<file path="src/rtl/hazard_stall_ctrl.sv">
// rtl/hazard_stall_ctrl.sv - pipeline hazard controller: load-use bubbles, branch flushes, memory freezes
// Mealy outputs in RUN so a hazard is acted on in the cycle it is detected; stall_cnt saturates.
module hazard_stall_ctrl #(
    parameter int LU_CYCLES       = 1,
    parameter int BR_FLUSH_CYCLES = 1,
    parameter int CNT_W           = 16
) (
    input  logic             clk,
    input  logic             rst,
    input  logic [4:0]       ifid_rs,
    input  logic [4:0]       ifid_rt,
    input  logic             ifid_uses_rt,
    input  logic             idex_Mread,
    input  logic [4:0]       idex_rt,
    input  logic             ex_branch_taken,
    input  logic             mem_req,
    input  logic             mem_ack,
    output logic             PC_write,
    output logic             IFID_write,
    output logic             IFID_flush,
    output logic             IDEX_Write,
    output logic             IDEX_flush,
    output logic [1:0]       state,
    output logic [CNT_W-1:0] stall_cnt
);
    typedef enum logic [1:0] {
        S_RUN     = 2'd0,
        S_LDSTALL = 2'd1,
        S_BRFLUSH = 2'd2,
        S_MEMWAIT = 2'd3
    } state_t;

    localparam logic [3:0] LU_INIT = (LU_CYCLES > 1) ? 4'(LU_CYCLES - 2) : 4'd0;
    localparam logic [3:0] BR_INIT = (BR_FLUSH_CYCLES > 1) ? 4'(BR_FLUSH_CYCLES - 2) : 4'd0;

    state_t           r_state;
    state_t           r_ret_state;
    logic [3:0]       r_count;
    logic [CNT_W-1:0] r_stall_cnt;

    state_t     w_next_state;
    state_t     w_next_ret;
    state_t     w_eff_state;
    logic [3:0] w_next_count;
    logic       w_pc, w_ifw, w_iff, w_idw, w_idf;
    logic       w_mem_stall;
    logic       w_load_use;

    assign w_mem_stall = mem_req & ~mem_ack;
    assign w_load_use  = idex_Mread & (idex_rt != 5'd0) &
                         ((idex_rt == ifid_rs) | (ifid_uses_rt & (idex_rt == ifid_rt)));

    // The ack cycle of a memory wait behaves exactly like the state it interrupted.
    assign w_eff_state = (r_state == S_MEMWAIT && mem_ack) ? r_ret_state : r_state;

    always_comb begin
        w_pc         = 1'b1;
        w_ifw        = 1'b1;
        w_iff        = 1'b0;
        w_idw        = 1'b1;
        w_idf        = 1'b0;
        w_next_state = w_eff_state;
        w_next_ret   = r_ret_state;
        w_next_count = r_count;
        case (w_eff_state)
            S_RUN: begin
                if (w_mem_stall) begin
                    w_pc         = 1'b0;
                    w_ifw        = 1'b0;
                    w_idw        = 1'b0;
                    w_next_state = S_MEMWAIT;
                    w_next_ret   = S_RUN;
                end else if (ex_branch_taken) begin
                    w_iff = 1'b1;
                    w_idf = 1'b1;
                    if (BR_FLUSH_CYCLES > 1) begin
                        w_next_state = S_BRFLUSH;
                        w_next_count = BR_INIT;
                    end
                end else if (w_load_use) begin
                    w_pc  = 1'b0;
                    w_ifw = 1'b0;
                    w_idf = 1'b1;
                    if (LU_CYCLES > 1) begin
                        w_next_state = S_LDSTALL;
                        w_next_count = LU_INIT;
                    end
                end
            end
            S_LDSTALL, S_BRFLUSH: begin
                if (w_mem_stall) begin
                    w_pc         = 1'b0;
                    w_ifw        = 1'b0;
                    w_idw        = 1'b0;
                    w_next_state = S_MEMWAIT;
                    w_next_ret   = w_eff_state;
                end else begin
                    if (w_eff_state == S_LDSTALL) begin
                        w_pc  = 1'b0;
                        w_ifw = 1'b0;
                    end else begin
                        w_iff = 1'b1;
                    end
                    w_idf = 1'b1;
                    if (r_count == 4'd0) begin
                        w_next_state = S_RUN;
                    end else begin
                        w_next_count = r_count - 4'd1;
                    end
                end
            end
            default: begin
                w_pc         = 1'b0;
                w_ifw        = 1'b0;
                w_idw        = 1'b0;
                w_next_state = S_MEMWAIT;
            end
        endcase
    end

    always_ff @(posedge clk or negedge rst) begin
        if (!rst) begin
            r_state     <= S_RUN;
            r_ret_state <= S_RUN;
            r_count     <= 4'd0;
            r_stall_cnt <= '0;
        end else begin
            r_state     <= w_next_state;
            r_ret_state <= w_next_ret;
            r_count     <= w_next_count;
            if (!w_pc && (r_stall_cnt != {CNT_W{1'b1}})) begin
                r_stall_cnt <= r_stall_cnt + CNT_W'(1);
            end
        end
    end

    assign PC_write   = rst & w_pc;
    assign IFID_write = rst & w_ifw;
    assign IDEX_Write = rst & w_idw;
    assign IFID_flush = ~rst | w_iff;
    assign IDEX_flush = ~rst | w_idf;
    assign state      = r_state;
    assign stall_cnt  = r_stall_cnt;
endmodule

</file>
<file path="config.mk">
export PLATFORM = asap7
export DESIGN_NAME = hazard_stall_ctrl
export DESIGN_NICKNAME = d
export VERILOG_FILES = /design/src/rtl/hazard_stall_ctrl.sv
export SDC_FILE = /design/constraint.sdc
export NUM_CORES = 1
export LEC_CHECK = 0
export ABC_AREA = 1
export BUFFER_PORTS_ARGS = -buffer_cell BUFx2_ASAP7_75t_R
export CORE_ASPECT_RATIO = 1.5
export CORE_MARGIN = 2
export CORE_UTILIZATION = 60
export CORNER = BC
export CTS_CLUSTER_DIAMETER = 50
export DETAILED_ROUTE_END_ITERATION = 10
export PLACE_DENSITY = 0.91
export SETUP_SLACK_MARGIN = 5.0
export SYNTH_ARGS = -nofsm -noshare
export SYNTH_HDL_FRONTEND = slang
export SYNTH_SLANG_ARGS = --single-unit
</file>
<file path="constraint.sdc">
# times in ps, capacitances in fF
create_clock -name clk -period 530 [get_ports clk]
set_input_delay 79.5 -clock clk [delete_from_list [all_inputs] [get_ports clk]]
set_output_delay 79.5 -clock clk [all_outputs]
set_load 1 [all_outputs]
</file>
Word-level counts from Yosys, hierarchy flattened --
Cells that the tools add are included.
Cells by class: add/sub/neg operators 2, eq/ne operators 8, muxes and demuxes 23, bitwise gates (word level) 13, reductions and logical operators 11
Operator list (number):
- $add 16x1->16 const B | 1
- $ne 16x16->1 const B | 1
- $mux 1 | 12
- $mux 2 | 6
- $eq 5x5->1 | 2
- $pmux 2 s2 | 2
- $and 1x1->1 | 6
- $pmux 1 s2 | 3
- $reduce_and 3->1 | 2
- $reduce_bool 5->1 | 1
- $eq 2x2->1 const B | 2
- $logic_not 4->1 | 1
- $ne 2x2->1 const B | 2
- $not 1->1 | 4
- $sub 4x1->4 const B | 1
- $or 1x1->1 | 3
- $reduce_or 3->1 | 1
- $eq 2x1->1 const B | 1
- $logic_and 1x1->1 | 2
- $logic_not 2->1 | 1
- $reduce_bool 2->1 | 1
- $reduce_or 2->1 | 1
- $logic_not 1->1 | 1
Word-level totals: register bits 24, bits of input ports 22, word-level logic and storage cells 61

Longest topological paths before layout --
Gate-level depths: netlist (run 1).
depth in word-level cells 10, mapped depth 11

Least setup slack after synthesis (run 1) --
No wires, ideal clock.
path type input port to output port, from input port idex_rt[4], to output port PC_write, arrival time 237.6 ps, slack 212.9 ps, stages 11, path buffers 3, path through BUFx4f INVx2 NAND2x1 NAND2x1 NOR2x1 NAND3x1 AOI21x1 AOI21x1 BUFx4f AND2x2 BUFx2
Between the ends: word-level cells in the longest chain between the ends 9
RTL lines:
- start, declared | line 14 | input logic [4:0] idex_rt,
- $eq 5x5->1 | line 51 | ((idex_rt == ifid_rs) | (ifid_uses_rt & (idex_rt == ifid_rt)));
- $and 1x1->1 | line 51
- $or 1x1->1 | line 51
- $and 1x1->1 * | line 50 | assign w_load_use = idex_Mread & (idex_rt != 5'd0) &
- $mux 1 * (3 in series)
- $pmux 1 s2 *
- $and 1x1->1 *
- end, declared | line 18 | output logic PC_write,
Every way passes the cells marked *; elsewhere a longest branch is shown, timed or not.

Worst setup path after layout (run 1) --
from input port idex_rt[1], to output port IFID_write
Between the ends: word-level cells in the longest chain between the ends 9
RTL lines:
- $eq 5x5->1 | line 51
- $and 1x1->1 | line 51
- $or 1x1->1 | line 51
- $and 1x1->1 * | line 50
- $mux 1 * | line 80 | end else if (w_load_use) begin
- $mux 1 * | line 73 | end else if (ex_branch_taken) begin
- $mux 1 * | line 67 | if (w_mem_stall) begin
- $pmux 1 s2 * | line 65 | case (w_eff_state)
- $and 1x1->1 * | line 138 | assign IFID_write = rst & w_ifw;
- end, declared | line 19 | output logic IFID_write,
Marks and branches as above.

==> impl_metrics.json, run 1 <==
{
  "outcome": "finished clean",
  "gp_congestion": 0.5533,
  "synth_compound_area_share_pct": 21.82,
  "diodes": 0,
  "seq_area_frac_synth_pct": 32.42,
  "setup_viol": 0,
  "rsz0062_at_grt": "no",
  "fin_crit_ps": 345.2,
  "yosys.area_share.simple_pct": 26.39,
  "dr_wl_m4_um": 45,
  "fp.dieW_um": 9.584,
  "ys_async_sr_fraction_pct": 100.0,
  "drive_gt1_share_pct": 32.25,
  "p_int_w": 0.0001684,
  "wl_m2_um": 164,
  "via_count": 1867,
  "track_usage_pct": 5.441,
  "peakVddDrop_uv": 4305,
  "power_frac_clock_pct": 9.8,
  "power_switching_share_pct": 45.98,
  "fin_area_um2": 33.52,
  "worstMarginPinSlew_ps": 130.6,
  "drv_cap": 0,
  "initial_core_util_pct": 62.91,
  "clock-sinks": 24,
  "route.m3.wl_um": 272,
  "final_nets": 299,
  "wl_per_cell_um": 1.497,
  "cts.repair.resized": 0,
  "synth_common_cells": "INVx1, OAI21x1, DFFASRHQNx1, NAND2x1, NOR2x1",
  "hold_class": "register to register",
  "p_comb_share_pct": 57.4,
  "dp_hpwl_um": 444.5,
  "yosysMostFrequentCell": "INVx1",
  "max_freq_ghz": 2.897,
  "power.switching_w": 0.0001433,
  "yosys_most_used_dff": "DFFASRHQNx1",
  "htree_levels": 1,
  "worstSetupPathType": "primary input to output port",
  "crit_fanout": 17,
  "die_area_um2": 118.6,
  "yosys.area_share.xor_xnor_pct": 9.766,
  "end_kind": "output port",
  "synth.top_cells.by_area": "DFFASRHQNx1, OAI21x1, XOR2x2",
  "power.density_mw_per_mm2": 9299,
  "synth_top_area_share_pct": 32.42,
  "synth_comb_area_leader": "simple AND/OR/NAND/NOR gates",
  "globalRouteOverflowTotal": 0,
  "drc": 0,
  "drt_iter0_markers": 21,
  "clkTransAtPathRegs_ps": 33,
  "post_dp_cell_area_um2": 33.23,
  "area_growth_pct": 19.43,
  "cts_buffer_depth": 2,
  "timing.final.crit_share_pct": 65.13,
  "ios": 45,
  "worstPathArrival_ps": 266,
  "cts_setup_buffers": 0,
  "grt_start_max_net_pins": 29,
  "synth_top_cell_by_area": "DFFASRHQNx1",
  "synth-adder-area-share_pct": 0,
  "slew_headroom_pct": 59.20,
  "tns_ps": 0,
  "ctsHoldBuffers": 0,
  "final_antenna_net_count": 0,
  "ctsRootBufferMaster": "BUFx2",
  "wirelength_um": 503,
  "rows": 30,
  "seqPwrFrac_pct": 32.8,
  "yosys_warnings": 1,
  "clock_latency_ps": 39,
  "crit_required_ps": 451,
  "io_buffer_count": 44,
  "p_leak_nw": 17.42,
  "cts_tree": "done",
  "synthesis.area_um2": 28.07,
  "drt_pre_antenna_iters": 3,
  "viasPerCell": 5.557,
  "cts_inserted_buffers": 3,
  "design.core.area_um2": 44.61,
  "grt_pass1_wl_um": 854,
  "grt_pass1_vias": 1931,
  "synthCells": 211,
  "hold_viol_final": 0,
  "start_kind": "primary input",
  "synth.distinct_cells": 34,
  "fin_hold_ws_ps": 38.95,
  "synth.avg_cell_area_um2": 0.1330,
  "skew_ps": 5.361,
  "drv_slew": 0,
  "die_h_um": 12.38,
  "ys_ff_latch": 24
}
## routing by layer
metal  global-route usage, %  part of all wire, %  up-vias
M7                         0                    0        -
M6                         0                    0        0
M5                     1.986                  4.2        0
M4                     2.330                  8.9       19
M3                     12.16                   54       84
M2                     9.769                   33      999
M1                         -                    -      765
## power by group through the flow
| stage | Sequential, W | Combinational, W | Clock, W |
|---|---|---|---|
| after floorplan | 0.000102 | 0.000156 | 0 |
| after global placement | 0.000104 | 0.000178 | 0 |
| after detailed placement | 0.000104 | 0.000180 | 0 |
| after CTS | 0.000102 | 0.000181 | 0.0000306 |
| after global routing | 0.000104 | 0.000189 | 0.0000324 |
| final | 0.000102 | 0.000179 | 0.0000305 |
## kinds of logic after synthesis
logic type                count (synthesis)
and+or+nand+nor                          68
AOI/OAI and AO/OA                        54
buffers and inverters                    47
DFF                                      24
xor gates and xnor gates                 17
other                                     1
## registers in the layout (all words and copies together) (netlist names)
signal       count
stall_cnt       16
r_ret_state      2
r_count          4
state            2
## critical path, stage by stage
cell and delay (ps):
BUFx2 16, INVx1 12, NAND2x1 12, NAND2x1 13
NOR2x1 10, NAND3x1 13, AOI21x1 9, AOI21x1 58
AND2x2 25, BUFx2 14
## stage by stage
stage	setup slack (ps)	util [%]	std cells	power, W
after floorplan	212.9	-	234	0.0002583
after global placement	187.4	74.48	332	0.0002820
after detailed placement	185.5	74.48	332	0.0002847
after CTS	185.5	75.13	336	0.0003139
after global routing	178.5	75.13	336	0.0003250
final	184.8	75.13	336	0.0003117
## layout make-up
type	instances	area [µm²]
multi-input cells	139	16.27
clock inverters	1	0.07290
clock buffers	3	0.2187
tie cells	24	1.050
fillers	246	11.10
well taps	60	1.750
inverters	41	1.852
repair buffers	44	3.208
flip-flops and latches	24	9.098
## worst paths after layout
kind                                    from             to  slack, ps  cells past startpoint
worst min register to register    r_count[3]     r_count[3]         39                      1
max in group asynchronous                rst       state[1]        456                      1
worst max register to register  stall_cnt[0]  stall_cnt[12]        296                      9
min in group asynchronous                rst  stall_cnt[13]         50                      1
worst max-delay path              idex_rt[1]     IFID_write        185                     10
worst min-delay path              r_count[3]     r_count[3]         39                      1
## layout by cell type (no fill, tap or decap), types with 2 or more instances in the layout
master	instances
AND2x2	7
AND3x1	4
AO21x1	8
AOI21x1	6
AOI22x1	2
BUFx2	47
DFFASRHQNx1	24
INVx1	37
INVx2	4
NAND2x1	21
NAND2x2	4
NAND3x1	5
NOR2x1	14
NOR2x2	3
NOR3x1	2
OA21x2	2
OAI21x1	35
TIEHIx1	24
XNOR2x2	4
XOR2x2	12
Note: power is estimated with default switching activity, not from simulation.
==> inputs of run 2 (changes only) <==
--- a/config.mk
+++ b/config.mk
@@ -5,15 +5,15 @@
 export SDC_FILE = /design/constraint.sdc
 export NUM_CORES = 1
 export LEC_CHECK = 0
-export ABC_AREA = 1
+export ABC_AREA = 0
 export BUFFER_PORTS_ARGS = -buffer_cell BUFx2_ASAP7_75t_R
 export CORE_ASPECT_RATIO = 1.5
 export CORE_MARGIN = 2
-export CORE_UTILIZATION = 60
+export CORE_UTILIZATION = 53
 export CORNER = BC
 export CTS_CLUSTER_DIAMETER = 50
 export DETAILED_ROUTE_END_ITERATION = 10
-export PLACE_DENSITY = 0.91
+export PLACE_DENSITY = 0.85
 export SETUP_SLACK_MARGIN = 5.0
 export SYNTH_ARGS = -nofsm -noshare
 export SYNTH_HDL_FRONTEND = slang
==> constraint.sdc (replaced) <==
# times in ps, capacitances in fF
create_clock -name clk -period 360 [get_ports clk]
set_input_delay 54 -clock clk [delete_from_list [all_inputs] [get_ports clk]]
set_output_delay 54 -clock clk [all_outputs]
set_load 1 [all_outputs]
==> impl_metrics.json, run 2 <==
{
  "outcome": "finished clean",
  "crit_path_end": "stall_cnt[13]",
  "p_leak_nw": 14.17,
  "layout_commonest_cell": "BUFx2",
  "grt_start_max_net_pins": 29,
  "wl_per_cell_um": 1.532,
  "worstPathArrival_ps": 300,
  "synth_top_cell_by_area": "DFFASRHQNx1",
  "synth_top_area_share_pct": 43.06,
  "ys_async_sr_fraction_pct": 100.0,
  "dp_cells": 265,
  "dp_hpwl_um": 361.2,
  "cts_inserted_buffers": 3,
  "ios": 45,
  "setup_viol": 0,
  "reg2reg_from": "stall_cnt[4]",
  "initial_core_util_pct": 55.05,
  "ys_ff_latch": 24,
  "clock-sinks": 24,
  "post_dp_cell_area_um2": 26.68,
  "r2r-end": "stall_cnt[13]",
  "final_core_util_pct": 70.29,
  "area_growth_pct": 27.68,
  "slew_headroom_pct": 71.04,
  "yosys_most_used_dff": "DFFASRHQNx1",
  "viasPerCell": 5.513,
  "cts.repair.resized": 0,
  "drv_cap": 0,
  "drt_pre_antenna_iters": 2,
  "max_freq_ghz": 3.622,
  "globalRouteOverflowTotal": 0,
  "design.core.area_um2": 38.37,
  "path_depth": 7,
  "critical_path.cell_chain": "OR5x1 -> OR5x1 -> OR3x1 -> OR3x1 -> OA21x2 -> AND3x1 -> XNOR2x2",
  "end_kind": "register",
  "synthCells": 145,
  "worstSetupPathType": "register to register",
  "route.m3.wl_um": 208,
  "startpoint": "stall_cnt[4]",
  "path_delay_family": "simple AND/OR/NAND/NOR gates",
  "grt_pass1_vias": 1479,
  "ctsHoldBuffers": 0,
  "instances_no_fill": 269,
  "ctsRootBufferMaster": "BUFx2",
  "hold_viol_final": 0,
  "clkTransAtPathRegs_ps": 31,
  "drc": 0,
  "drv_slew": 0,
  "yosys_warnings": 1,
  "regToRegSetupSlack_ps": 84,
  "cts_setup_buffers": 0,
  "drt_iter0_markers": 59,
  "critPathMaxStageDelay_ps": 55,
  "crit_fanout": 14,
  "gp_congestion": 0.5405,
  "synth.top_cells.by_area": "DFFASRHQNx1, XNOR2x2, INVx1",
  "final_nets": 236,
  "cts_tree": "done",
  "final_antenna_net_count": 0,
  "diodes": 0,
  "rows": 28,
  "worstMarginPinSlew_ps": 92.68,
  "dr_wl_m4_um": 53,
  "cp_num_buf_inv": 0,
  "seq_area_frac_synth_pct": 43.06,
  "power.density_mw_per_mm2": 19060,
  "die_h_um": 11.73,
  "synth_common_cells": "DFFASRHQNx1, INVx1, XNOR2x2, NOR2x1",
  "fp.dieW_um": 9.155,
  "peakVddDrop_uv": 6938,
  "crit_required_ps": 384,
  "wl_m2_um": 140,
  "synth.avg_cell_area_um2": 0.1457,
  "tns_ps": 0,
  "start_kind": "register",
  "rsz0062_at_grt": "no",
  "wirelength_um": 412,
  "fin_crit_ps": 276.1,
  "via_count": 1483,
  "cpMaxStageDelayCell": "DFFASRHQNx1",
  "fin_area_um2": 26.97,
  "fin_hold_ws_ps": 23.66,
  "clock_latency_ps": 37,
  "timing.final.crit_share_pct": 76.69,
  "layout_common_cells": "BUFx2, INVx1, DFFASRHQNx1, TIEHIx1, XNOR2x2",
  "skew_ps": 4.115,
  "track_usage_pct": 4.638,
  "fill_cells": 203,
  "grt_pass1_wl_um": 670,
  "largest_register_ffs": 16,
  "htree_levels": 1,
  "drive_gt1_share_pct": 38.50,
  "die_area_um2": 107.4,
  "synthesis.area_um2": 21.13,
  "synth.distinct_cells": 30,
  "hold_class": "primary input to asynchronous set/reset pin",
  "reg2reg_depth": 7,
  "cts_buffer_depth": 2,
  "io_buffer_count": 44
}
==> run 2: changes by cell type after synthesis, sizes merged, moves of 5 or more <==
cell	delta
INV	-15
NAND2	-18
AND3	+5
NOR2	-8
NAND3	-6
XOR2	-8
XNOR2	+11
OAI21	-30
==> run 2: per-layer routing <==
metal | GRT usage (%) | part of all wire, %
M2 | 8.552 | 34
M3 | 10.10 | 50
M4 | 2.986 | 13
M5 | 0.7576 | 2.2
M6 | 0 | 0
M7 | 0 | 0
==> run 2: worst min-delay path by stage <==
stage / cells after the start / slack, ps / endpoint / from
floorplan: 0 / 37 / r_count[0] / rst
global placement: 1 / 39 / r_count[3] / r_count[3]
detailed placement: 1 / 40 / r_count[3] / r_count[3]
CTS: 1 / 26 / stall_cnt[8] / rst
global route: 1 / 24 / stall_cnt[9] / rst
finish: 1 / 24 / stall_cnt[9] / rst
==> run 2: final cells by class <==
class / count / area [µm²] / area share (%)
multi-input cells: 91 / 10.53 / 39.03
flip-flops and latches: 24 / 9.098 / 33.73
repair buffers: 44 / 3.208 / 11.89
well taps: 56 / 1.633 / 6.054
inverters: 26 / 1.166 / 4.324
tie cells: 24 / 1.050 / 3.892
clock buffers: 3 / 0.2187 / 0.8108
clock inverters: 1 / 0.07290 / 0.2703
==> run 2: logic make-up after synthesis <==
logic type	synth area share, %
AOI/OAI and AO/OA	12.84
other	0.2070
and+or+nand+nor	21.53
buffers and inverters	6.901
xor gates and xnor gates	15.46
DFF	43.06
==> run 2: power by group <==
group	internal, W	switching (W)	total (W)	leakage (nW)
logic	0.000138	0.000131	0.000269	11.1
clock network	0.0000131	0.0000312	0.0000442	0.179
registers	0.000161	0.0000396	0.000201	2.91
==> run 2: metrics by stage <==
step	setup WS, ps	total power, W
3_5_place_dp	91.90	0.0004749
3_3_place_gp	96.60	0.0004708
6_report	83.93	0.0005141
5_1_grt	79.31	0.0005352
4_1_cts	85.77	0.0005178
2_1_floorplan	112.1	0.0004144
==> inputs of run 3 (changes only) <==
==> constraint.sdc (replaced) <==
# times in ps, capacitances in fF
create_clock -name clk -period 290 [get_ports clk]
set_input_delay 43.5 -clock clk [delete_from_list [all_inputs] [get_ports clk]]
set_output_delay 43.5 -clock clk [all_outputs]
set_load 1 [all_outputs]
==> impl_metrics.json, run 3 (synthesis gave the netlist of run 2 again) <==
{
  "worstMarginPinSlew_ps": 66.85,
  "final_nets": 237,
  "outcome": "finished clean",
  "final_antenna_net_count": 0,
  "wirelength_um": 402,
  "diodes": 0,
  "grt_pass1_wl_um": 668,
  "tns_ps": 0,
  "viasPerCell": 5.352,
  "drt_pre_antenna_iters": 3,
  "rsz0062_at_grt": "no",
  "drt_iter0_markers": 42,
  "cts_buffer_depth": 2,
  "grt_pass1_vias": 1442,
  "end_kind": "register",
  "fin_hold_ws_ps": 9.762,
  "power_w": 0.0006484,
  "instances_no_fill": 270,
  "clock-sinks": 24,
  "regToRegSetupSlack_ps": 15,
  "via_count": 1445,
  "grt_start_max_net_pins": 21,
  "peakVddDrop_uv": 9933,
  "clkTransAtPathRegs_ps": 29,
  "max_freq_ghz": 3.642,
  "dp_hpwl_um": 356.2,
  "largest_register_ffs": 16,
  "crit_required_ps": 314,
  "cts_inserted_buffers": 3,
  "setup_viol": 0,
  "drive_gt1_share_pct": 38.79,
  "drc": 0,
  "fin_crit_ps": 274.6,
  "hold_class": "primary input to asynchronous set/reset pin",
  "clock_latency_ps": 36,
  "fp.dieW_um": 9.155,
  "skew_ps": 3.085,
  "ctsHoldBuffers": 0,
  "wl_per_cell_um": 1.489,
  "cpMaxStageDelayCell": "DFFASRHQNx1",
  "worstSetupPathType": "register to register",
  "die_h_um": 11.73,
  "ctsRootBufferMaster": "BUFx2",
  "drv_slew": 0,
  "drv_cap": 0,
  "crit_fanout": 14,
  "layout_common_cells": "BUFx2, INVx1, DFFASRHQNx1, TIEHIx1, XNOR2x2",
  "cts.repair.resized": 0,
  "path_delay_family": "simple AND/OR/NAND/NOR gates",
  "setup_ws_ps": 15.45,
  "gp_congestion": 0.5384,
  "slew_headroom_pct": 79.11,
  "area_growth_pct": 28.57,
  "htree_levels": 1,
  "rows": 28,
  "io_buffer_count": 44,
  "design.core.area_um2": 38.37,
  "cts_tree": "done",
  "worstPathArrival_ps": 299,
  "cp_num_buf_inv": 0,
  "start_kind": "register",
  "p_leak_nw": 14.34,
  "track_usage_pct": 4.695,
  "layout_commonest_cell": "BUFx2",
  "critical_path.cell_chain": "OR5x1 -> OR5x1 -> OR3x1 -> OR3x1 -> OA21x2 -> AND3x1 -> XNOR2x2",
  "critPathMaxStageDelay_ps": 54,
  "globalRouteOverflowTotal": 0,
  "initial_core_util_pct": 55.05,
  "timing.final.crit_share_pct": 94.67,
  "ios": 45,
  "cts_setup_buffers": 0,
  "die_area_um2": 107.4,
  "post-place-ws_ps": 22.68,
  "fill_cells": 191,
  "hold_viol_final": 0,
  "power.density_mw_per_mm2": 23870,
  "dp_cells": 266
}
[run 3: worst paths after layout]
kind | startpoint | end | cells past startpoint
min in group clk | mem_req | r_ret_state[0] | 3
worst max-delay path | stall_cnt[2] | stall_cnt[10] | 7
worst min register to register | r_count[3] | r_count[3] | 1
max in group asynchronous | rst | r_ret_state[0] | 2
worst min-delay path | rst | stall_cnt[15] | 1
worst max register to register | stall_cnt[2] | stall_cnt[10] | 7
[run 3: final cells by class]
cell class / count / area (µm²) / share of cell area [%]
multi-input combinational: 91 / 10.53 / 38.75
tap: 56 / 1.633 / 6.012
sequential: 24 / 9.098 / 33.49
clock buffer: 4 / 0.3937 / 1.449
tie: 24 / 1.050 / 3.865
inverter: 26 / 1.166 / 4.294
timing repair buffer: 45 / 3.295 / 12.13
[run 3: report_power, final]
group	total [W]	switching, W	internal, W
registers	0.000249	0.0000491	0.000200
logic	0.000332	0.000160	0.000172
clock network	0.0000667	0.0000370	0.0000297
[run 3: worst reg2reg max path: cells and delay by family, from the launching register on]
family	cells	stage delay, ps
xor gates and xnor gates	1	22
AOI/OAI and AO/OA	1	27
and+or+nand+nor	5	160
DFF	1	54
[run 3: metal layers]
metal | wire, µm | share of wire (%) | vias to the layer above | global-route usage, %
M7 | 0 | 0 | - | 0
M6 | 0 | 0 | 0 | 0
M5 | 15 | 3.7 | 0 | 1.515
M4 | 52 | 13 | 19 | 3.391
M3 | 193 | 48 | 75 | 9.764
M2 | 140 | 35 | 770 | 8.216
M1 | - | - | 581 | -
[run 3: per-stage QoR]
step,cell area [µm²],util [%]
2_1_floorplan,22.13,-
3_3_place_gp,26.77,69.76
3_5_place_dp,26.77,69.76
4_1_cts,27.16,70.78
5_1_grt,27.16,70.78
6_report,27.16,70.78
